This run uses the IHP SG13G2 PDK with a modified .lib file. The gates' delay, capacitance and power values were changed, so the results differ from those of the original IHP SG13G2. The other PDK files (.lef, .gds, wire RC) are unchanged.

===== config.mk =====
export PLATFORM = ihp-sg13g2
export DESIGN_NAME = bridge_unpack
export DESIGN_NICKNAME = d
export VERILOG_FILES = /design/src/rtl/bridge_pkg.sv /design/src/rtl/bridge_unpack.sv
export SDC_FILE = /design/constraint.sdc
export NUM_CORES = 1
export LEC_CHECK = 0
export BUFFER_PORTS_ARGS = -buffer_cell sg13g2_buf_2
export CORE_MARGIN = 24
export CORE_UTILIZATION = 40
export CTS_CLUSTER_DIAMETER = 100
export DETAILED_ROUTE_END_ITERATION = 8
export LIB_FILES = /design/modified/sg13g2_stdcell_typ_1p20V_25C.lib
export PLACE_DENSITY_LB_ADDON = 0.15
export SLEW_MARGIN = 15
export SYNTH_ARGS = -nofsm -noshare
export SYNTH_HDL_FRONTEND = slang
export SYNTH_SLANG_ARGS = --single-unit

===== constraint.sdc =====
create_clock -name clk -period 1.3 [get_ports clk]
set_input_delay 0.26 -clock clk [delete_from_list [all_inputs] [get_ports clk]]
set_output_delay 0.26 -clock clk [all_outputs]
set_load 0.05 [all_outputs]

===== src/rtl/bridge_pkg.sv =====
// Shared constants for the pack/unpack bridge pair.
// DEF_M / DEF_N are the default word and chunk widths agreed with the
// upstream packing stage. cnt_width() sizes a counter that must hold
// every value from 0 to the given bit count inclusive.
package bridge_pkg;

  localparam int DEF_M = 32;
  localparam int DEF_N = 8;

  function automatic int cnt_width(input int bits);
    return $clog2(bits + 1);
  endfunction

endpackage


===== src/rtl/bridge_unpack.sv =====
// bridge_unpack: splits a stream of M-bit words into N-bit chunks, MSB first.
// M need not be a multiple of N. A word flagged with last_i closes a packet.
// A final partial chunk is zero padded at the bottom and flagged with last_o.
//
// Ports
//   clk     rising-edge clock
//   rst     synchronous active-high reset
//   vld_i   din valid
//   din     input word (M bits, MSB earliest)
//   last_i  din is the final word of a packet (qualified by vld_i)
//   rdy_o   block accepts din this cycle
//   vld_o   dout holds a chunk
//   dout    output chunk (N bits, MSB earliest)
//   last_o  dout is the final chunk of a packet (qualified by vld_o)
//   rdy_i   downstream accepts dout this cycle
//
// Handshake: a word transfers on a cycle where vld_i && rdy_o. A chunk
// transfers on a cycle where vld_o && rdy_i. Both may happen in one cycle.
// rdy_o and vld_o depend only on registers (rdy_o is also gated by rst).
// Neither has a path from vld_i or rdy_i. Once vld_o is high, dout and
// last_o hold until the chunk is taken.
module bridge_unpack
  import bridge_pkg::*;
#(
  parameter int M = DEF_M,
  parameter int N = DEF_N
) (
  input  logic         clk,
  input  logic         rst,
  input  logic         vld_i,
  input  logic [M-1:0] din,
  input  logic         last_i,
  output logic         rdy_o,
  output logic         vld_o,
  output logic [N-1:0] dout,
  output logic         last_o,
  input  logic         rdy_i
);

  // Worst case fill: accept at cnt = 2N-1, then add a full word.
  localparam int B         = M + 2 * N - 1;
  localparam int CNT_WIDTH = cnt_width(B);

  // Left-aligned bit buffer. Bits below the fill level are always zero.
  // This invariant gives the zero padding of dout. It also lets a push
  // simply OR the new word into place.
  logic [B-1:0]         bits_q;
  logic [CNT_WIDTH-1:0] cnt_q;
  logic                 tail_q;

  logic                 push;
  logic                 pop;
  logic [CNT_WIDTH-1:0] pop_amt;
  logic [CNT_WIDTH-1:0] cnt_after_pop;
  logic [B-1:0]         bits_after_pop;
  logic [B-1:0]         din_aligned;

  assign rdy_o  = !rst && !tail_q && (cnt_q < CNT_WIDTH'(2 * N));
  assign vld_o  = (cnt_q >= CNT_WIDTH'(N)) || (tail_q && (cnt_q != '0));
  assign last_o = tail_q && (cnt_q <= CNT_WIDTH'(N));
  assign dout   = bits_q[B-1 -: N];

  assign push = vld_i && rdy_o;
  assign pop  = vld_o && rdy_i;

  // A same-cycle pop is applied first. The incoming word then lands
  // directly under whatever bits remain.
  always_comb begin
    pop_amt        = (cnt_q >= CNT_WIDTH'(N)) ? CNT_WIDTH'(N) : cnt_q;
    bits_after_pop = bits_q;
    cnt_after_pop  = cnt_q;
    if (pop) begin
      bits_after_pop = bits_q << pop_amt;
      cnt_after_pop  = cnt_q - pop_amt;
    end
    din_aligned = {din, {(B - M){1'b0}}};
  end

  always_ff @(posedge clk) begin
    if (rst) begin
      bits_q <= '0;
      cnt_q  <= '0;
      tail_q <= 1'b0;
    end else begin
      if (push) begin
        bits_q <= bits_after_pop | (din_aligned >> cnt_after_pop);
        cnt_q  <= cnt_after_pop + CNT_WIDTH'(M);
      end else begin
        bits_q <= bits_after_pop;
        cnt_q  <= cnt_after_pop;
      end
      // Push with tail set is impossible (rdy_o is low).
      // The last pop needs tail set. So the two branches never meet.
      if (pop && last_o) begin
        tail_q <= 1'b0;
      end else if (push && last_i) begin
        tail_q <= 1'b1;
      end
    end
  end

endmodule


===== ihp-sg13g2_excerpts/config.mk =====
# From ihp-sg13g2/config.mk (excerpt)
# A value set with ?= is a default, which the design's own settings replace.
export DONT_USE_CELLS += \
sg13g2_lgcp_1 \
sg13g2_sighold \
sg13g2_slgcp_1 \
sg13g2_dfrbp_2
export IO_PLACER_V ?= Metal2
export IO_PLACER_H ?= Metal3
export MIN_ROUTING_LAYER    ?= Metal2
export MAX_ROUTING_LAYER    ?= Metal5

===== ihp-sg13g2_excerpts/tech.lef =====
# From ihp-sg13g2/lef/sg13g2_tech.lef (excerpt)
LAYER Metal1
  TYPE ROUTING ;
  DIRECTION HORIZONTAL ;
  PITCH 0.42 ;
  WIDTH 0.16 ;
END Metal1
LAYER Metal2
  TYPE ROUTING ;
  DIRECTION VERTICAL ;
  PITCH 0.48 ;
  WIDTH 0.20 ;
END Metal2
LAYER Metal3
  TYPE ROUTING ;
  DIRECTION HORIZONTAL ;
  PITCH 0.42 ;
  WIDTH 0.20 ;
END Metal3
LAYER Metal4
  TYPE ROUTING ;
  DIRECTION VERTICAL ;
  PITCH 0.48 ;
  WIDTH 0.20 ;
END Metal4
LAYER Metal5
  TYPE ROUTING ;
  DIRECTION HORIZONTAL ;
  PITCH 0.42 ;
  WIDTH 0.20 ;
END Metal5
# From ihp-sg13g2/lef/sg13g2_stdcell.lef (excerpt)
SITE CoreSite
  CLASS CORE ;
  SIZE 0.48 BY 3.78 ;
END CoreSite

===== ihp-sg13g2_excerpts/setRC.tcl =====
# From ihp-sg13g2/setRC.tcl (excerpt)
# kohm/um and pF/um, for estimates until the routed wires are extracted.
set_layer_rc -layer Metal2 -resistance 2.53519E-03 -capacitance 1.69121E-04
set_layer_rc -layer Metal3 -resistance 1.54329E-03 -capacitance 1.82832E-04
set_layer_rc -layer Metal4 -resistance 6.31424E-04 -capacitance 1.66454E-04
set_layer_rc -layer Metal5 -resistance 6.84051E-04 -capacitance 8.57431E-05
set_wire_rc -signal -resistance 2.07259E-03 -capacitance 1.73072E-04
set_wire_rc -clock -resistance 2.48603E-03 -capacitance 1.44812E-04

===== ihp-sg13g2_excerpts/modified/cells.lib =====
/* Modified .lib (not the original IHP SG13G2 values) */
/* Excerpt of the modified library that the flow read. Cells: for some kinds of gate, the type with
   the most instances after synthesis (run 1). It also covers part of the worst setup path after
   layout (run 1). Some of that path's arcs have their delay table, with only the index points near
   the path's slews and loads. Where several tables fit an arc's edges, the slowest sets its delay;
   tables that set no delay on this path are left out. Further tables are examples, with their first
   few index points only. Everything else is left out. */
/* /design/modified/sg13g2_stdcell_typ_1p20V_25C.lib (modified) */
library (sg13g2_stdcell_typ_1p20V_25C) {
  delay_model : table_lookup;
  capacitive_load_unit (1,pf);
  leakage_power_unit : "1pW";
  time_unit : "1ns";
  voltage_unit : "1V";
  nom_voltage : 1.2;
  power_lut_template (POWER_7x7ds1) {
    variable_1 : input_transition_time;
    variable_2 : total_output_net_capacitance;
  }
  lu_table_template (TIMING_DELAY_7x7ds1) {
    variable_1 : input_net_transition;
    variable_2 : total_output_net_capacitance;
  }
  power_lut_template (passive_POWER_7x1ds1) {
    variable_1 : input_transition_time;
  }
  cell (sg13g2_a21oi_1) {
    area : 9.072;
    cell_leakage_power : 74.41;
    pin (Y) {
      direction : "output";
      function : "!((A1*A2)+B1)";
      max_capacitance : 0.3;
      internal_power () {
        related_pin : "B1";
        rise_power (POWER_7x7ds1) {
          index_1 ("0.0186, 0.0966, 0.174");
          index_2 ("0.001, 0.0234");
          values ( \
            "0.00238116, 0.00285625", \
            "0.00231805, 0.00259201", \
            "0.00248156, 0.00251073" \
          );
        }
      }
    }
    pin (A1) {
      direction : "input";
      capacitance : 0.00328517;
      rise_capacitance : 0.00325465;
      fall_capacitance : 0.00331569;
    }
    pin (A2) {
      direction : "input";
      capacitance : 0.00332394;
      rise_capacitance : 0.00337444;
      fall_capacitance : 0.00327344;
    }
    pin (B1) {
      direction : "input";
      capacitance : 0.00313734;
      rise_capacitance : 0.00321419;
      fall_capacitance : 0.00306049;
    }
  }
  cell (sg13g2_a221oi_1) {
    area : 14.5152;
    pin (Y) {
      direction : "output";
      function : "!((A1*A2)+(B1*B2)+C1)";
      max_capacitance : 0.3;
      timing () {
        related_pin : "B2";
        timing_sense : negative_unate;
        timing_type : combinational;
        when : "(A1 * !A2 * B1 * !C1)";
        cell_rise (TIMING_DELAY_7x7ds1) {
          index_1 ("0.0186, 0.0966");
          index_2 ("0.001, 0.0234, 0.039");
          values ( \
            "0.0966024, 0.27621, 0.399738", \
            "0.12264, 0.303831, 0.427658" \
          );
        }
      }
    }
    pin (A1) {
      direction : "input";
      capacitance : 0.00323354;
      rise_capacitance : 0.00320596;
      fall_capacitance : 0.00326112;
    }
    pin (A2) {
      direction : "input";
      capacitance : 0.00327269;
      rise_capacitance : 0.00332533;
      fall_capacitance : 0.00322007;
    }
    pin (B1) {
      direction : "input";
      capacitance : 0.00318774;
      rise_capacitance : 0.00317867;
      fall_capacitance : 0.00319681;
    }
    pin (B2) {
      direction : "input";
      capacitance : 0.00329244;
      rise_capacitance : 0.00336292;
      fall_capacitance : 0.00322197;
    }
    pin (C1) {
      direction : "input";
      capacitance : 0.00311293;
      rise_capacitance : 0.00319737;
      fall_capacitance : 0.00302849;
    }
  }
  cell (sg13g2_and2_1) {
    area : 9.072;
    cell_leakage_power : 92.1987;
    pin (X) {
      direction : "output";
      function : "(A*B)";
      max_capacitance : 0.3;
      timing () {
        related_pin : "A";
        timing_sense : positive_unate;
        timing_type : combinational;
        cell_rise (TIMING_DELAY_7x7ds1) {
          index_1 ("0.0186, 0.0966");
          index_2 ("0.001, 0.0234");
          values ( \
            "0.0583418, 0.118872", \
            "0.0866687, 0.148056" \
          );
        }
      }
    }
    pin (A) {
      direction : "input";
      capacitance : 0.00350873;
      rise_capacitance : 0.00351123;
      fall_capacitance : 0.00350622;
    }
    pin (B) {
      direction : "input";
      capacitance : 0.00349985;
      rise_capacitance : 0.00357351;
      fall_capacitance : 0.00342618;
    }
  }
  cell (sg13g2_buf_1) {
    area : 7.2576;
    cell_leakage_power : 61.7775;
    pin (X) {
      direction : "output";
      function : "A";
      max_capacitance : 0.3;
    }
    pin (A) {
      direction : "input";
      capacitance : 0.00226339;
      rise_capacitance : 0.00229273;
      fall_capacitance : 0.00223405;
    }
  }
  cell (sg13g2_buf_8) {
    area : 23.5872;
    pin (X) {
      direction : "output";
      function : "A";
      max_capacitance : 2.4;
      timing () {
        related_pin : "A";
        timing_sense : positive_unate;
        timing_type : combinational;
        cell_rise (TIMING_DELAY_7x7ds1) {
          index_1 ("0.0186, 0.0966");
          index_2 ("0.001, 0.1872, 0.312");
          values ( \
            "0.0402267, 0.0926719, 0.124256", \
            "0.0674485, 0.12074, 0.152217" \
          );
        }
      }
    }
    pin (A) {
      direction : "input";
      capacitance : 0.00856578;
      rise_capacitance : 0.00870885;
      fall_capacitance : 0.00842272;
    }
  }
  cell (sg13g2_dfrbpq_1) {
    area : 48.9888;
    cell_leakage_power : 357.361;
    pin (Q) {
      direction : "output";
      function : "IQ";
      max_capacitance : 0.3;
    }
    pin (CLK) {
      direction : "input";
      capacitance : 0.00276968;
      rise_capacitance : 0.00296935;
      fall_capacitance : 0.00253673;
      internal_power () {
        rise_power (passive_POWER_7x1ds1) {
          index_1 ("0.0186, 0.0966");
          values ( \
            "0.019111, 0.0184427" \
          );
        }
      }
    }
    pin (D) {
      direction : "input";
      capacitance : 0.00141962;
      rise_capacitance : 0.00140953;
      fall_capacitance : 0.00142972;
    }
    pin (RESET_B) {
      direction : "input";
      capacitance : 0.00508666;
      rise_capacitance : 0.00509659;
      fall_capacitance : 0.00507838;
    }
    ff (IQ,IQN) {
      clear : "RESET_B'";
      clocked_on : "CLK";
      next_state : "D";
    }
  }
  cell (sg13g2_dfrbpq_2) {
    area : 50.8032;
    pin (Q) {
      direction : "output";
      function : "IQ";
      max_capacitance : 0.6;
      timing () {
        related_pin : "CLK";
        timing_sense : non_unate;
        timing_type : rising_edge;
        cell_fall (TIMING_DELAY_7x7ds1) {
          index_1 ("0.0186, 0.0966");
          index_2 ("0.001, 0.0468");
          values ( \
            "0.115089, 0.158127", \
            "0.141017, 0.184005" \
          );
        }
      }
    }
    pin (CLK) {
      direction : "input";
      capacitance : 0.00277906;
      rise_capacitance : 0.00297907;
      fall_capacitance : 0.00254571;
    }
    pin (D) {
      direction : "input";
      capacitance : 0.00142328;
      rise_capacitance : 0.00141333;
      fall_capacitance : 0.00143324;
    }
    pin (RESET_B) {
      direction : "input";
      capacitance : 0.00513072;
      rise_capacitance : 0.00514108;
      fall_capacitance : 0.00512209;
    }
    ff (IQ,IQN) {
      clear : "RESET_B'";
      clocked_on : "CLK";
      next_state : "D";
    }
  }
  cell (sg13g2_inv_1) {
    area : 5.4432;
    cell_leakage_power : 34.0217;
    pin (Y) {
      direction : "output";
      function : "!(A)";
      max_capacitance : 0.3;
      timing () {
        related_pin : "A";
        timing_sense : negative_unate;
        timing_type : combinational;
        cell_rise (TIMING_DELAY_7x7ds1) {
          index_1 ("0.0186, 0.0966");
          index_2 ("0.001, 0.0234, 0.039");
          values ( \
            "0.0197421, 0.081501, 0.123012", \
            "0.0382401, 0.122284, 0.165448" \
          );
        }
      }
    }
    pin (A) {
      direction : "input";
      capacitance : 0.00338359;
      rise_capacitance : 0.00344466;
      fall_capacitance : 0.00332254;
    }
  }
  cell (sg13g2_mux2_1) {
    area : 18.144;
    cell_leakage_power : 263.583;
    pin (X) {
      direction : "output";
      function : "(!S*A0)+(S*A1)";
      max_capacitance : 0.3;
      timing () {
        related_pin : "A1";
        timing_sense : positive_unate;
        timing_type : combinational;
        cell_fall (TIMING_DELAY_7x7ds1) {
          index_1 ("0.0186, 0.0966");
          index_2 ("0.001, 0.0234");
          values ( \
            "0.103783, 0.183792", \
            "0.137682, 0.218748" \
          );
        }
      }
      internal_power () {
        related_pin : "S";
        rise_power (POWER_7x7ds1) {
          index_1 ("0.0186, 0.0966, 0.174");
          index_2 ("0.001, 0.0234, 0.039");
          values ( \
            "0.00943984, 0.00983566, 0.00986426", \
            "0.00934485, 0.0097206, 0.00978134", \
            "0.0093124, 0.00961452, 0.00967858" \
          );
        }
      }
    }
    pin (A0) {
      direction : "input";
      capacitance : 0.00367033;
      rise_capacitance : 0.00372637;
      fall_capacitance : 0.00361427;
    }
    pin (A1) {
      direction : "input";
      capacitance : 0.00380769;
      rise_capacitance : 0.00386351;
      fall_capacitance : 0.00375186;
    }
    pin (S) {
      direction : "input";
      capacitance : 0.00666641;
      rise_capacitance : 0.0067275;
      fall_capacitance : 0.00660532;
    }
  }
  cell (sg13g2_nand2_1) {
    area : 7.2576;
    cell_leakage_power : 50.3723;
    pin (Y) {
      direction : "output";
      function : "!(A*B)";
      max_capacitance : 0.3;
      timing () {
        related_pin : "A";
        timing_sense : negative_unate;
        timing_type : combinational;
        cell_rise (TIMING_DELAY_7x7ds1) {
          index_1 ("0.0186, 0.0966");
          index_2 ("0.001, 0.0234, 0.039");
          values ( \
            "0.0233995, 0.0894661, 0.133999", \
            "0.0450168, 0.133398, 0.17952" \
          );
        }
      }
    }
    pin (A) {
      direction : "input";
      capacitance : 0.00294365;
      rise_capacitance : 0.00298619;
      fall_capacitance : 0.0029011;
    }
    pin (B) {
      direction : "input";
      capacitance : 0.00303768;
      rise_capacitance : 0.00315795;
      fall_capacitance : 0.0029174;
    }
  }
  cell (sg13g2_nor2_1) {
    area : 7.2576;
    cell_leakage_power : 53.9003;
    pin (Y) {
      direction : "output";
      function : "!(A+B)";
      max_capacitance : 0.3;
    }
    pin (A) {
      direction : "input";
      capacitance : 0.00410492;
      rise_capacitance : 0.00406644;
      fall_capacitance : 0.00414339;
    }
    pin (B) {
      direction : "input";
      capacitance : 0.00394073;
      rise_capacitance : 0.00404024;
      fall_capacitance : 0.00384121;
    }
  }
  cell (sg13g2_nor2_2) {
    area : 10.8864;
    pin (Y) {
      direction : "output";
      function : "!(A+B)";
      max_capacitance : 0.3;
      timing () {
        related_pin : "B";
        timing_sense : negative_unate;
        timing_type : combinational;
        cell_rise (TIMING_DELAY_7x7ds1) {
          index_1 ("0.0186, 0.0966");
          index_2 ("0.001, 0.0234, 0.039");
          values ( \
            "0.0288866, 0.092365, 0.134827", \
            "0.047974, 0.123915, 0.16733" \
          );
        }
      }
    }
    pin (A) {
      direction : "input";
      capacitance : 0.00783448;
      rise_capacitance : 0.00777276;
      fall_capacitance : 0.0078962;
    }
    pin (B) {
      direction : "input";
      capacitance : 0.00756583;
      rise_capacitance : 0.00776401;
      fall_capacitance : 0.00736764;
    }
  }
  cell (sg13g2_o21ai_1) {
    area : 9.072;
    cell_leakage_power : 122.841;
    pin (Y) {
      direction : "output";
      function : "!((A1+A2)*B1)";
      max_capacitance : 0.3;
      timing () {
        related_pin : "A1";
        timing_sense : negative_unate;
        timing_type : combinational;
        cell_rise (TIMING_DELAY_7x7ds1) {
          index_1 ("0.0186, 0.0966");
          index_2 ("0.001, 0.0234");
          values ( \
            "0.078873, 0.26388", \
            "0.112511, 0.302118" \
          );
        }
      }
    }
    pin (A1) {
      direction : "input";
      capacitance : 0.00343898;
      rise_capacitance : 0.00353346;
      fall_capacitance : 0.0033445;
    }
    pin (A2) {
      direction : "input";
      capacitance : 0.00340741;
      rise_capacitance : 0.00359809;
      fall_capacitance : 0.00321673;
    }
    pin (B1) {
      direction : "input";
      capacitance : 0.00327382;
      rise_capacitance : 0.00336561;
      fall_capacitance : 0.00318203;
    }
  }
  cell (sg13g2_or2_1) {
    area : 9.072;
    cell_leakage_power : 102.257;
    pin (X) {
      direction : "output";
      function : "(A+B)";
      max_capacitance : 0.3;
    }
    pin (A) {
      direction : "input";
      capacitance : 0.00298719;
      rise_capacitance : 0.00297575;
      fall_capacitance : 0.00299861;
    }
    pin (B) {
      direction : "input";
      capacitance : 0.00277952;
      rise_capacitance : 0.00284224;
      fall_capacitance : 0.00271678;
    }
  }
  cell (sg13g2_or3_1) {
    area : 12.7008;
    pin (X) {
      direction : "output";
      function : "(A+B+C)";
      max_capacitance : 0.3;
      timing () {
        related_pin : "B";
        timing_sense : positive_unate;
        timing_type : combinational;
        cell_fall (TIMING_DELAY_7x7ds1) {
          index_1 ("0.0186, 0.0966, 0.174");
          index_2 ("0.001, 0.0234");
          values ( \
            "0.144761, 0.229496", \
            "0.176587, 0.261626", \
            "0.200201, 0.287027" \
          );
        }
      }
    }
    pin (A) {
      direction : "input";
      capacitance : 0.00313902;
      rise_capacitance : 0.00315182;
      fall_capacitance : 0.00312623;
    }
    pin (B) {
      direction : "input";
      capacitance : 0.00305843;
      rise_capacitance : 0.0031029;
      fall_capacitance : 0.00301396;
    }
    pin (C) {
      direction : "input";
      capacitance : 0.00290773;
      rise_capacitance : 0.00302426;
      fall_capacitance : 0.0027912;
    }
  }
  cell (sg13g2_tiehi) {
    area : 7.2576;
    cell_leakage_power : 47.6142;
    pin (L_HI) {
      direction : "output";
      function : "1";
    }
  }
  cell (sg13g2_xnor2_1) {
    area : 14.5152;
    cell_leakage_power : 194.767;
    pin (Y) {
      direction : "output";
      function : "!(A^B)";
      max_capacitance : 0.3;
      timing () {
        related_pin : "A";
        timing_sense : non_unate;
        timing_type : combinational;
        cell_rise (TIMING_DELAY_7x7ds1) {
          index_1 ("0.0186, 0.0966, 0.174");
          index_2 ("0.001, 0.0234");
          values ( \
            "0.0641874, 0.21997", \
            "0.0966866, 0.257928", \
            "0.116876, 0.290713" \
          );
        }
      }
    }
    pin (A) {
      direction : "input";
      capacitance : 0.0081516;
      rise_capacitance : 0.00819972;
      fall_capacitance : 0.00810347;
    }
    pin (B) {
      direction : "input";
      capacitance : 0.00737805;
      rise_capacitance : 0.00740893;
      fall_capacitance : 0.00734716;
    }
  }
}

Results with the modified .lib:
After elaboration in Yosys (flattened, before gate mapping)
Index checks and enable logic that the tools add are counted.
W data, S select, Z words.
- flip-flop bits (word level): 54
- output and inout bits: 11
- add/sub/neg operators: 2
- order comparisons: 3
- shifts and indexed selects: 2
- muxes and demuxes: 5
- bitwise logic cells: 1
- reduce and logical (&&, ||, !) cells: 13
- operator list (cell ; count):
    $mux W47 ; 2
    $or A47 B47 Y47 ; 1
    $shl A47 B6 Y47 ; 1
    $shr A47 B6 Y47 ; 1
    $mux W6 ; 3
    $logic_and A1 B1 Y1 ; 8
    $add A6 B6 Y6 const B ; 1
    $ge A6 B4 Y1 const B ; 1
    $le A6 B4 Y1 const B ; 1
    $lt A6 B5 Y1 const B ; 1
    $reduce_bool A6 Y1 ; 1
    $sub A6 B6 Y6 ; 1
    $logic_not A1 Y1 ; 2
    $reduce_or A2 Y1 ; 1
    $logic_or A1 B1 Y1 ; 1

Depth between registers and ports, before layout
Gate-level depths: netlist (run 1).
- depth in word-level cells: 8
- gate-level depth with buffers: 12
- mapped depth without buffers: 7

Worst setup path after synthesis (run 1)
OpenSTA, ideal clock, no wires.
- path type: input-to-reg
- start point: input rst
- end point: register bits_q[36]
- library setup time: 0.091 ns
- arrival: 1.602 ns
- setup slack: -0.393 ns
- stages: 7
- buffers on the path: 0
- cell sequence: nor4_1 -> and2_1 -> nand2_1 -> nor2_1 -> nor2b_1 -> a221oi_1 -> o21ai_1
- longest elaborated chain between the ends: 5
- ends and longest elaborated chain (element ; line ; source):
    from (decl) ; bridge_unpack.sv:29 ; input logic rst,
    $logic_not A1 Y1 ; bridge_unpack.sv:58 ; assign rdy_o = !rst && !tail_q && (cnt_q < CNT_WIDTH'(2 * N));
    $logic_and A1 B1 Y1 (2 in a row) ; bridge_unpack.sv:58 ;
    $logic_and A1 B1 Y1 ; bridge_unpack.sv:63 ; assign push = vld_i && rdy_o;
    $mux W47 ; bridge_unpack.sv:85 ; if (push) begin
    to (signal assigned) ; bridge_unpack.sv:86 ; bits_q <= bits_after_pop | (din_aligned >> cnt_after_pop);
    to (signal assigned) ; bridge_unpack.sv:89 ; bits_q <= bits_after_pop;
    to (decl) ; bridge_unpack.sv:47 ; logic [B-1:0] bits_q;
Several ways; a longest one is shown, not always the timed one.
A chain may end at the register's enable or synchronous reset.

Worst setup path after layout (run 1)
- start point: register cnt_q[5]
- end point: register bits_q[39]
- longest elaborated chain between the ends: 8
- elaborated cells on any way between the ends: 16
- ends and longest elaborated chain (element ; line ; source):
    from (decl) ; bridge_unpack.sv:48 ; logic [CNT_WIDTH-1:0] cnt_q;
    from (signal assigned) ; bridge_unpack.sv:87 ; cnt_q <= cnt_after_pop + CNT_WIDTH'(M);
    from (signal assigned) ; bridge_unpack.sv:90 ; cnt_q <= cnt_after_pop;
    parallel branches: the longest is 7 deep, another holds $ge A6 B4 Y1 ; -- ;
    $mux W47 (*) ; bridge_unpack.sv:85 ;
Mark *: on every way between the ends.

Cells and area after synthesis (run 1), for the excerpt's cell types
- cells by type (cell type ; count ; area (um^2)):
    buf_1 ; 96 ; 696.7
    a21oi_1 ; 91 ; 825.6
    nand2_1 ; 90 ; 653.2
    o21ai_1 ; 82 ; 743.9
    mux2_1 ; 80 ; 1451.5
    nor2_1 ; 59 ; 428.2
    dfrbpq_1 ; 54 ; 2645.4
    a221oi_1 ; 36 ; 522.5
    inv_1 ; 31 ; 168.7
    and2_1 ; 29 ; 263.1
    or2_1 ; 12 ; 108.9
    or3_1 ; 4 ; 50.8
    nor2_2 ; 4 ; 43.5
    buf_8 ; 1 ; 23.6
    xnor2_1 ; 1 ; 14.5
    tiehi ; 1 ; 7.3
    types not in the excerpt (17) ; 276 ; 4196.9
    all cells ; 947 ; 12844.4

Cell delays on the worst setup path of the routed design (run 1)
Loads are pin plus wire capacitance. Wire resistance can move a delay away from a plain table lookup.
- path type: reg-to-reg
- clock arrival at the launching flip-flop: 0.1261 ns
- arc by arc (cell type ; arc ; transitions ; input wire delay (ns) ; slew at the input (ns) ; load (pF) ; cell delay (ns) ; arrival at the output (ns)):
    dfrbpq_2 ; CLK->Q ; rise->fall ; 0.0000 ; 0.0228 ; 0.0133 ; 0.1280 ; 0.2541
    or3_1 ; B->X ; fall->fall ; 0.0001 ; 0.0232 ; 0.0059 ; 0.1653 ; 0.4195
    buf_4 ; A->X ; fall->fall ; 0.0001 ; 0.0470 ; 0.0267 ; 0.0672 ; 0.4868
    nor2_2 ; B->Y ; fall->rise ; 0.0011 ; 0.0251 ; 0.0095 ; 0.0549 ; 0.5428
    buf_8 ; A->X ; rise->rise ; 0.0001 ; 0.0527 ; 0.0809 ; 0.0741 ; 0.6170
    buf_16 ; A->X ; rise->rise ; 0.0014 ; 0.0381 ; 0.0979 ; 0.0601 ; 0.6785
    buf_16 ; A->X ; rise->rise ; 0.0021 ; 0.0272 ; 0.0317 ; 0.0476 ; 0.7282
    mux4_1 ; S0->X ; rise->fall ; 0.0003 ; 0.0158 ; 0.0143 ; 0.2585 ; 0.9870
    mux2_1 ; A1->X ; fall->fall ; 0.0002 ; 0.0783 ; 0.0088 ; 0.1577 ; 1.1449
    mux2_1 ; A1->X ; fall->fall ; 0.0001 ; 0.0544 ; 0.0040 ; 0.1301 ; 1.2751
    a221oi_1 ; B2->Y ; fall->rise ; 0.0000 ; 0.0412 ; 0.0050 ; 0.1367 ; 1.4118
    nor2_1 ; B->Y ; rise->fall ; 0.0000 ; 0.1176 ; 0.0027 ; 0.0488 ; 1.4607
- arrival: 1.4607 ns
- data required time: 1.3412 ns
- setup slack: -0.1194 ns

Results with the modified .lib:
==> results.json, run 1 <==
{
  "outcome": "finished, violations left",
  "violations": "negative setup slack",
  "cp.required_ns": 1.34,
  "overflow": 0,
  "io_pins": 48,
  "crit_family": "multiplexers",
  "drive_gt1_share_pct": 23.0,
  "yosysSeqAreaShare_pct": 20.6,
  "htreeDepth": 3,
  "wire_per_inst_microns": 29.4,
  "cts_tree": "built",
  "setup_ws_ns": -0.119,
  "skew_ns": 0.00540,
  "drv_cap": 0,
  "cts.sinks": 54,
  "io_buffers": 47,
  "ir_worst_vdd_mv": 10.5,
  "fanout_violations": 0,
  "crit_type": "flip-flop to flip-flop",
  "synth_top_area_cell": "dfrbpq_1",
  "rsz0062_at_grt": "yes",
  "fin_cells": 1397,
  "max_freq_ghz": 0.705,
  "vias": 8867,
  "place_area_sq_um": 16400,
  "metal4_usage_pct": 0.0510,
  "synth_top_area_share_pct": 20.6,
  "switching_share_pct": 20.0,
  "p_int_mw": 5.56,
  "power_mw": 6.95,
  "path_cells": "or3_1 -> buf_4 -> nor2_2 -> buf_8 -> buf_16 -> buf_16 -> mux4_1 -> mux2_1 -> mux2_1 -> a221oi_1 -> nor2_1",
  "avgSynthCellArea_sq_um": 13.6,
  "grt_pass1_wl_microns": 60200,
  "synth_area_leaders": "dfrbpq_1 (21%), mux4_1 (14%), mux2_1 (11%)",
  "syn2layout_area_growth_pct": 42.6,
  "rows": 46,
  "die_x_microns": 227,
  "synth_warnings": 1,
  "grt_use_metal2_pct": 24.4,
  "ys_seq_elements": 54,
  "synth_cell_types": 33,
  "antenna_found_initial": 0,
  "post-route-util_pct": 58.8,
  "diodes": 0,
  "cts.path.max_buffers": 2,
  "final_cell_mix": "buf_1 (272), buf_2 (152), o21ai_1 (82)",
  "well_tap_count": 0,
  "arrival_ns": 1.46,
  "drcViolationCount": 0,
  "power_density_nw_per_um2": 380,
  "post-dp-hpwl_microns": 32300,
  "dp.cells": 1325,
  "drt_iter0_markers": 587,
  "wirelength_microns": 41100,
  "n_fill_cell": 1748,
  "cts_buffers": 9,
  "slowest_stage": "mux4_1",
  "grt_pass1_vias": 8679,
  "fin_crit_sh_pct": 109,
  "worst_setup_path_end_kind": "flip-flop",
  "period_needed_ns": 1.42,
  "worst_pin_slew_ns": 0.257,
  "pwr-share-seq_pct": 63.0,
  "grt_use_total_pct": 10.2,
  "crit_fanout": 8,
  "pwr-share-comb_pct": 22.5,
  "tns_ns": -2.04,
  "grt_start_max_net_pins": 9,
  "grt.busiest_layer": "Metal2",
  "holdBufCountCts": 0,
  "syn_area_sq_um": 12800,
  "postLayoutCellArea_sq_um": 18300,
  "relSlewSlack_pct": 89.8,
  "core_area_sq_um": 31100,
  "ant_nets": 0,
  "hp-class": "flip-flop to flip-flop",
  "layout_commonest_cell": "buf_1",
  "initial_core_util_pct": 41.3,
  "setup_viol": 34,
  "drv_slew": 0,
  "grtUsagemetal3_pct": 17.0,
  "viasPerCell": 6.35,
  "cp-start-kind": "flip-flop",
  "path_clk_slew_ns": 0.02,
  "finalHoldViolCount": 0,
  "p_clk_share_pct": 14.5,
  "routabilityCongestion": 0.515,
  "worst_skew_pair.late_latency_ns": 0.13,
  "synthCells": 947,
  "p_switching_mw": 1.39,
  "clock-root-buffer": "buf_8",
  "die-area_sq_um": 51600,
  "cp_num_buf_inv": 4,
  "nets": 1434,
  "dr.pass1.iters": 5,
  "slowest_delay_ns": 0.26,
  "die_y_microns": 227,
  "p_leak_nw": 725
}
[power groups by stage]
stage,Clock (mW),Sequential (mW),Combinational (mW)
floorplan,0,4.26,0.992
global placement,0,4.39,1.40
detailed placement,0,4.40,1.41
CTS,1.03,4.37,1.48
global route,1.09,4.39,1.67
finish,1.01,4.38,1.57
[synth_stat cells, drive strengths merged]
library cell	instances
or2	12
mux2	80
inv	31
buf	133
nor3	20
nand2b	22
a22oi	42
nor2	63
a21oi	91
a21o	21
and2	29
nand2	90
xnor2	1
and4	3
and3	7
or4	1
nand3b	1
a221oi	36
nand4	16
nor4	3
nand3	31
mux4	48
dfrbpq	54
nor2b	25
or3	4
o21ai	82
tiehi	1
[what timing repair did]
action,4_1_cts,5_1_grt
endpoints found under the setup margin,44,47
gates resized for setup,89,83
setup buffers,39,35
pin swaps,75,68
[stage by stage]
step	hold slack [ns]	worst slack (ns)
5_1_grt	0.289	-0.185
3_3_place_gp	0.259	-0.167
3_5_place_dp	0.260	-0.180
2_1_floorplan	0.257	-0.0618
6_report	0.279	-0.119
4_1_cts	0.275	-0.0757
[path summary, 6_finish.rpt]
| path | from | slack (ns) | to | cells past startpoint |
|---|---|---|---|---|
| worst min-delay path | tail_q$_SDFFE_PP0P_ | 0.28 | tail_q$_SDFFE_PP0P_ | 2 |
| worst max-delay path | cnt_q[5]$_SDFF_PP0_ | -0.12 | bits_q[39]$_SDFF_PP0_ | 11 |
| worst min register to register | tail_q$_SDFFE_PP0P_ | 0.28 | tail_q$_SDFFE_PP0P_ | 2 |
| worst max register to register | cnt_q[5]$_SDFF_PP0_ | -0.12 | bits_q[39]$_SDFF_PP0_ | 11 |
[tightest hold or removal path, cell delays in order (launching register included)]
cell and delay (ns):
dfrbpq_1 0.12, inv_1 0.06, a221oi_1 0.07
[cell type report]
cell class                      count  area (sq um)  share of cell area (%)
Tie cell                           54           392                    2.14
Timing Repair Buffer              519          5700                    31.1
Clock buffer                       11           230                    1.26
Inverter                           31           172                   0.941
Sequential cell                    54          2650                    14.5
Multi-Input combinational cell    728          9170                    50.1
[registers in the layout, indices dropped and copies added, names as in the netlist]
signal and count:
bits_q 47, cnt_q 6, tail_q 1
[cells by family after synthesis]
| group | count (synthesis) | synth area share, % |
|---|---|---|
| AO/OA/AOI/OAI | 272 | 21.9 |
| AND/OR/NAND/NOR | 327 | 21.9 |
| other | 1 | 0.0565 |
| XOR/XNOR | 1 | 0.113 |
| multiplexers | 128 | 25.5 |
| buffers and inverters | 164 | 9.89 |
| flip-flops | 54 | 20.6 |
[per-layer routing]
layer | vias up | wire length, microns
Metal4 | 11 | 2200
Metal5 | - | 81
Metal3 | 341 | 18700
Metal2 | 4143 | 20100
Metal1 | 4372 | -
Note: power is estimated with default switching activity, not from simulation.
==> inputs of run 2 (changes only) <==
- ABC_AREA: default -> 1
Results with the modified .lib:
==> results.json, run 2 <==
{
  "die-area_sq_um": 44500,
  "die_y_microns": 211,
  "grt_start_max_net_pins": 9,
  "syn2layout_area_growth_pct": 50.6,
  "pwr-share-comb_pct": 25.8,
  "yosysSeqAreaShare_pct": 24.9,
  "synth_top_flop_cell": "dfrbpq_1",
  "rsz0062_at_grt": "yes",
  "drv_slew": 0,
  "synth_area_leaders": "dfrbpq_1 (25%), a21oi_1 (18%), nand2_1 (10%)",
  "cp.required_ns": 1.34,
  "synth_warnings": 1,
  "p_switching_mw": 1.60,
  "ff_latch_area_sq_um": 2650,
  "arrival_ns": 1.51,
  "yosys-top-cells-count": "a21oi_1 (216), nand2_1 (150), nor2_1 (112)",
  "violations": "negative setup slack",
  "endpoint": "bits_q[18]$_SDFF_PP0_",
  "drv_cap": 0,
  "overflow": 0,
  "skew_ns": 0.00354,
  "worst_skew_pair.late_latency_ns": 0.12,
  "path_clk_slew_ns": 0.02,
  "p_leak_nw": 528,
  "post-route-util_pct": 62.0,
  "ir_worst_vdd_mv": 42.0,
  "timing.rr.start": "cnt_q[5]$_SDFF_PP0_",
  "final_cell_mix": "buf_1 (319), a21oi_1 (118), a21oi_2 (103)",
  "worst_pin_slew_ns": 0.200,
  "drive_gt1_share_pct": 28.5,
  "ant_nets": 0,
  "cts.path.max_buffers": 2,
  "synth_top_area_share_pct": 24.9,
  "grt_pass1_vias": 7992,
  "wire_per_inst_microns": 22.4,
  "antenna_found_initial": 0,
  "fanout_violations": 0,
  "startpoint": "cnt_q[5]$_SDFF_PP0_",
  "nets": 1466,
  "synth_top_area_cell": "dfrbpq_1",
  "cts_buffers": 9,
  "outcome": "finished, violations left",
  "grt_use_total_pct": 9.12,
  "pwr-share-seq_pct": 60.1,
  "fin_crit_sh_pct": 113,
  "rows": 42,
  "grt_pass1_wl_microns": 48800,
  "well_tap_count": 0,
  "switching_share_pct": 21.8,
  "power_mw": 7.32,
  "r2r_setup_slack_ns": -0.17,
  "diodes": 0,
  "largest_reg_flops": 47,
  "drcViolationCount": 0,
  "period_needed_ns": 1.47,
  "synth.most_common_cell": "a21oi_1",
  "finalHoldViolCount": 0,
  "rr_endpoint": "bits_q[18]$_SDFF_PP0_",
  "crit_fanout": 8,
  "synthCells": 978,
  "cts.sinks": 54,
  "core_area_sq_um": 25800,
  "clock-root-buffer": "buf_8",
  "htreeDepth": 3,
  "place_ws_ns": -0.215,
  "setup_viol": 43,
  "post-dp-hpwl_microns": 24800,
  "io_buffers": 47,
  "wirelength_microns": 32100,
  "drt_iter0_markers": 460,
  "dr.pass1.iters": 4,
  "cts_tree": "built",
  "reg2regPathDepth": 19,
  "regMostFlops": "bits_q",
  "avgSynthCellArea_sq_um": 10.9,
  "largest_registers": "bits_q x47, cnt_q x6, tail_q x1",
  "p_int_mw": 5.72,
  "layout_commonest_cell": "buf_1",
  "multiInputGateArea_sq_um": 7770,
  "max_freq_ghz": 0.681,
  "vias": 8144,
  "cp-start-kind": "flip-flop",
  "viasPerCell": 5.68,
  "relSlewSlack_pct": 92.0,
  "setup_ws_ns": -0.169,
  "hp-class": "primary input to flip-flop",
  "syn_area_sq_um": 10600,
  "routabilityCongestion": 0.518,
  "power_density_nw_per_um2": 457,
  "n_fill_cell": 1518,
  "ys_seq_elements": 54,
  "p_clk_share_pct": 14.1,
  "synth_cell_types": 29,
  "crit_type": "flip-flop to flip-flop",
  "io_pins": 48,
  "die_x_microns": 211,
  "worst_setup_path_end_kind": "flip-flop",
  "initial_core_util_pct": 41.1
}
## run 2: cell types whose count changed after synthesis, moves of 14 or more
cell and delta:
a21oi_1 +125, mux2_1 -76, nand2_1 +60, nor2_1 +53
mux4_1 -48, nand3_1 +34, o21ai_1 -33, buf_1 -32
inv_1 +30, a221oi_1 -21, buf_2 -18, nand2b_1 +15
nor3_1 -14
## run 2: worst min-delay path by stage
| stage | depth (start not counted) | slack [ns] | to | start |
|---|---|---|---|---|
| 4_1_cts | 2 | 0.26 | bits_q[46]$_SDFF_PP0_ | rst |
| 5_1_grt | 2 | 0.26 | bits_q[46]$_SDFF_PP0_ | rst |
| 2_1_floorplan | 2 | 0.24 | bits_q[0]$_SDFF_PP0_ | bits_q[0]$_SDFF_PP0_ |
| 6_report | 2 | 0.27 | bits_q[46]$_SDFF_PP0_ | rst |
| 3_5_place_dp | 2 | 0.28 | bits_q[17]$_SDFF_PP0_ | bits_q[17]$_SDFF_PP0_ |
| 3_3_place_gp | 2 | 0.27 | bits_q[19]$_SDFF_PP0_ | bits_q[19]$_SDFF_PP0_ |
## run 2: final cells by class
class	count	share of cell area, %
Clock buffer	16	1.67
Inverter	68	2.65
Multi-Input combinational cell	771	48.5
Sequential cell	54	16.5
Tie cell	54	2.45
Timing Repair Buffer	471	28.1
## run 2: per-stage QoR
step	instance area, sq um	setup TNS [ns]	cells	hold slack [ns]
floorplan	11100	-2.55	1031	0.242
global placement	13600	-4.76	1330	0.271
detailed placement	13600	-5.24	1330	0.281
CTS	14900	-1.94	1395	0.264
global route	16000	-8.79	1434	0.260
finish	16000	-4.62	1434	0.268
## run 2: power groups by stage
| stage | sequential [mW] | combinational (mW) | clock [mW] |
|---|---|---|---|
| global route | 4.41 | 2.05 | 1.11 |
| floorplan | 4.37 | 1.02 | 0 |
| CTS | 4.39 | 1.72 | 1.04 |
| finish | 4.40 | 1.89 | 1.03 |
| global placement | 4.41 | 1.58 | 0 |
| detailed placement | 4.41 | 1.58 | 0 |
## run 2: per-layer routing
| layer | track usage (%) | vias up | wire, microns |
|---|---|---|---|
| Metal5 | 0 | - | 11 |
| Metal4 | 0.108 | 3 | 1320 |
| Metal1 | - | 4214 | - |
| Metal3 | 15.5 | 212 | 14700 |
| Metal2 | 21.5 | 3715 | 16100 |
## run 2: critical path, stage by stage, from the launching register on
cell,delay (ns)
dfrbpq_2,0.13
nor2_2,0.06
nand2_2,0.08
inv_4,0.03
nand3_1,0.06
buf_2,0.08
nand2_2,0.05
buf_8,0.07
buf_16,0.05
buf_2,0.05
nor2_2,0.03
a21oi_2,0.06
nand2b_1,0.09
nand2b_1,0.08
nand2b_1,0.10
and2_1,0.08
inv_2,0.04
buf_2,0.06
a22oi_1,0.09
a21oi_1,0.07
## run 2: kinds of logic after synthesis
logic type | count (synthesis) | synth area share (%)
DFF | 54 | 24.9
other | 1 | 0.0683
muxes | 4 | 0.683
buffers and inverters | 152 | 10.8
AOI/OAI and AO/OA | 337 | 30.8
and+or+nand+nor | 430 | 32.7
## run 2: repair_timing
| action | CTS | global route |
|---|---|---|
| setup buffers | 54 | 43 |
| endpoints found under the setup margin | 45 | 48 |
| pin swaps | 78 | 111 |
| gates resized for setup | 132 | 160 |
| hold buffers | 0 | 0 |
==> inputs of run 3 (changes only) <==
- CTS_CLUSTER_SIZE: default -> 5
- clock period: 1.3 -> 1.2 ns (I/O delays scaled with it)
Results with the modified .lib:
==> results.json, run 3 (synthesized netlist as in run 2, its figures left out) <==
{
  "outcome": "finished, violations left",
  "violations": "negative setup slack",
  "cts_buffers": 9,
  "worst_pin_slew_ns": 0.231,
  "ant_nets": 0,
  "overflow": 0,
  "worst_setup_path_end_kind": "flip-flop",
  "antenna_found_initial": 0,
  "core_area_sq_um": 25800,
  "cts_tree": "built",
  "startpoint": "cnt_q[5]$_SDFF_PP0_",
  "regMostFlops": "bits_q",
  "setup_ws_ns": -0.287,
  "die-area_sq_um": 44500,
  "clock-root-buffer": "buf_8",
  "place_area_sq_um": 13800,
  "worst_skew_pair.late_latency_ns": 0.13,
  "fin_crit_sh_pct": 124,
  "wire_per_inst_microns": 23.0,
  "finalHoldViolCount": 0,
  "rows": 42,
  "period_needed_ns": 1.49,
  "dr.pass1.iters": 4,
  "die_y_microns": 211,
  "setup_viol": 46,
  "crit_type": "flip-flop to flip-flop",
  "largest_reg_flops": 47,
  "path_clk_slew_ns": 0.02,
  "crit_fanout": 7,
  "largest_registers": "bits_q x47, cnt_q x6, tail_q x1",
  "skew_ns": 0.00280,
  "drv_cap": 0,
  "ir_worst_vdd_mv": 16.3,
  "power_density_nw_per_um2": 484,
  "cts.sinks": 54,
  "die_x_microns": 211,
  "layout_commonest_cell": "buf_1",
  "max_freq_ghz": 0.673,
  "post-route-util_pct": 63.6,
  "drv_slew": 0,
  "arrival_ns": 1.52,
  "wirelength_microns": 33000,
  "syn2layout_area_growth_pct": 54.6,
  "cp.required_ns": 1.23,
  "worstHoldStart": "bits_q[16]$_SDFF_PP0_",
  "vias": 8246,
  "cts.path.max_buffers": 2,
  "relSlewSlack_pct": 90.8,
  "grt_use_total_pct": 9.44,
  "grt_start_max_net_pins": 9,
  "rsz0062_at_grt": "yes",
  "hp-class": "flip-flop to flip-flop",
  "drt_iter0_markers": 475,
  "p_leak_nw": 515,
  "cp-start-kind": "flip-flop",
  "final_cell_mix": "buf_1 (280), buf_2 (122), a21oi_1 (116)",
  "routabilityCongestion": 0.519,
  "grt_pass1_vias": 8267,
  "initial_core_util_pct": 41.1,
  "postLayoutCellArea_sq_um": 16400,
  "whs_ns": 0.290,
  "grt_pass1_wl_microns": 50200,
  "drcViolationCount": 0,
  "drive_gt1_share_pct": 32.4,
  "viasPerCell": 5.75,
  "post-dp-hpwl_microns": 25200,
  "nets": 1465,
  "tns_ns": -9.55,
  "timing.rr.start": "cnt_q[5]$_SDFF_PP0_",
  "io_buffers": 47,
  "well_tap_count": 0,
  "fanout_violations": 0,
  "io_pins": 48,
  "diodes": 0,
  "htreeDepth": 3
}
## run 3: cell count changes in the layout (fill, tap and decap cells not counted), sizes merged
| cell | change |
|---|---|
| buf | -1 |
## run 3: report_power, final
| part | total, mW | internal (mW) | switching [mW] |
|---|---|---|---|
| Sequential | 4.77 | 4.64 | 0.134 |
| Clock | 1.12 | 0.665 | 0.457 |
| Combinational | 2.05 | 0.897 | 1.16 |
| Total | 7.95 | 6.20 | 1.75 |
## run 3: worst paths after layout
kind	end	slack [ns]	cells past startpoint
setup / recovery	bits_q[37]$_SDFF_PP0_	-0.29	18
hold / removal	bits_q[16]$_SDFF_PP0_	0.29	2
setup reg to reg	bits_q[37]$_SDFF_PP0_	-0.29	18
hold reg to reg	bits_q[16]$_SDFF_PP0_	0.29	2
## run 3: area by class of cell
class	instances	area, sq um
multi-input cells	771	7820
flip-flops and latches	54	2650
tie cells	54	392
repair buffers	470	4860
inverters	68	441
fillers	1482	9400
clock buffers	16	267
## run 3: per-stage QoR
step	total power, mW	setup WS (ns)	std cells
2_1_floorplan	5.83	-0.243	1031
4_1_cts	7.79	-0.239	1407
3_5_place_dp	6.53	-0.415	1336
3_3_place_gp	6.53	-0.308	1334
6_report	7.95	-0.287	1433
5_1_grt	8.19	-0.401	1433
## run 3: timing repair
action                                  4_1_cts  5_1_grt
pin swaps                                    98      116
hold buffers                                  0        0
resized for setup                           186      152
setup buffers                                63       37
endpoints found under the setup margin       47       48
## run 3: worst max-delay path: stages (launching register included)
cell      delay, ns
dfrbpq_2       0.13
nor2_2         0.07
nand2_2        0.09
inv_4          0.04
buf_8          0.05
nand2_2        0.08
buf_8          0.08
buf_8          0.05
buf_16         0.05
buf_2          0.05
nor2_2         0.05
a21oi_2        0.04
nor2_2         0.06
a21oi_2        0.04
a221oi_1       0.12
o21ai_1        0.12
o21ai_1        0.12
a21oi_1        0.06
a21oi_1        0.09
## run 3: routing by layer
layer | wire, microns | vias to the layer above | global-route usage [%] | part of all wire [%]
Metal5 | 0 | - | 0 | 0
Metal1 | - | 4224 | - | -
Metal4 | 1670 | 0 | 0.274 | 5.1
Metal3 | 14700 | 275 | 15.7 | 45
Metal2 | 16600 | 3747 | 22.6 | 50
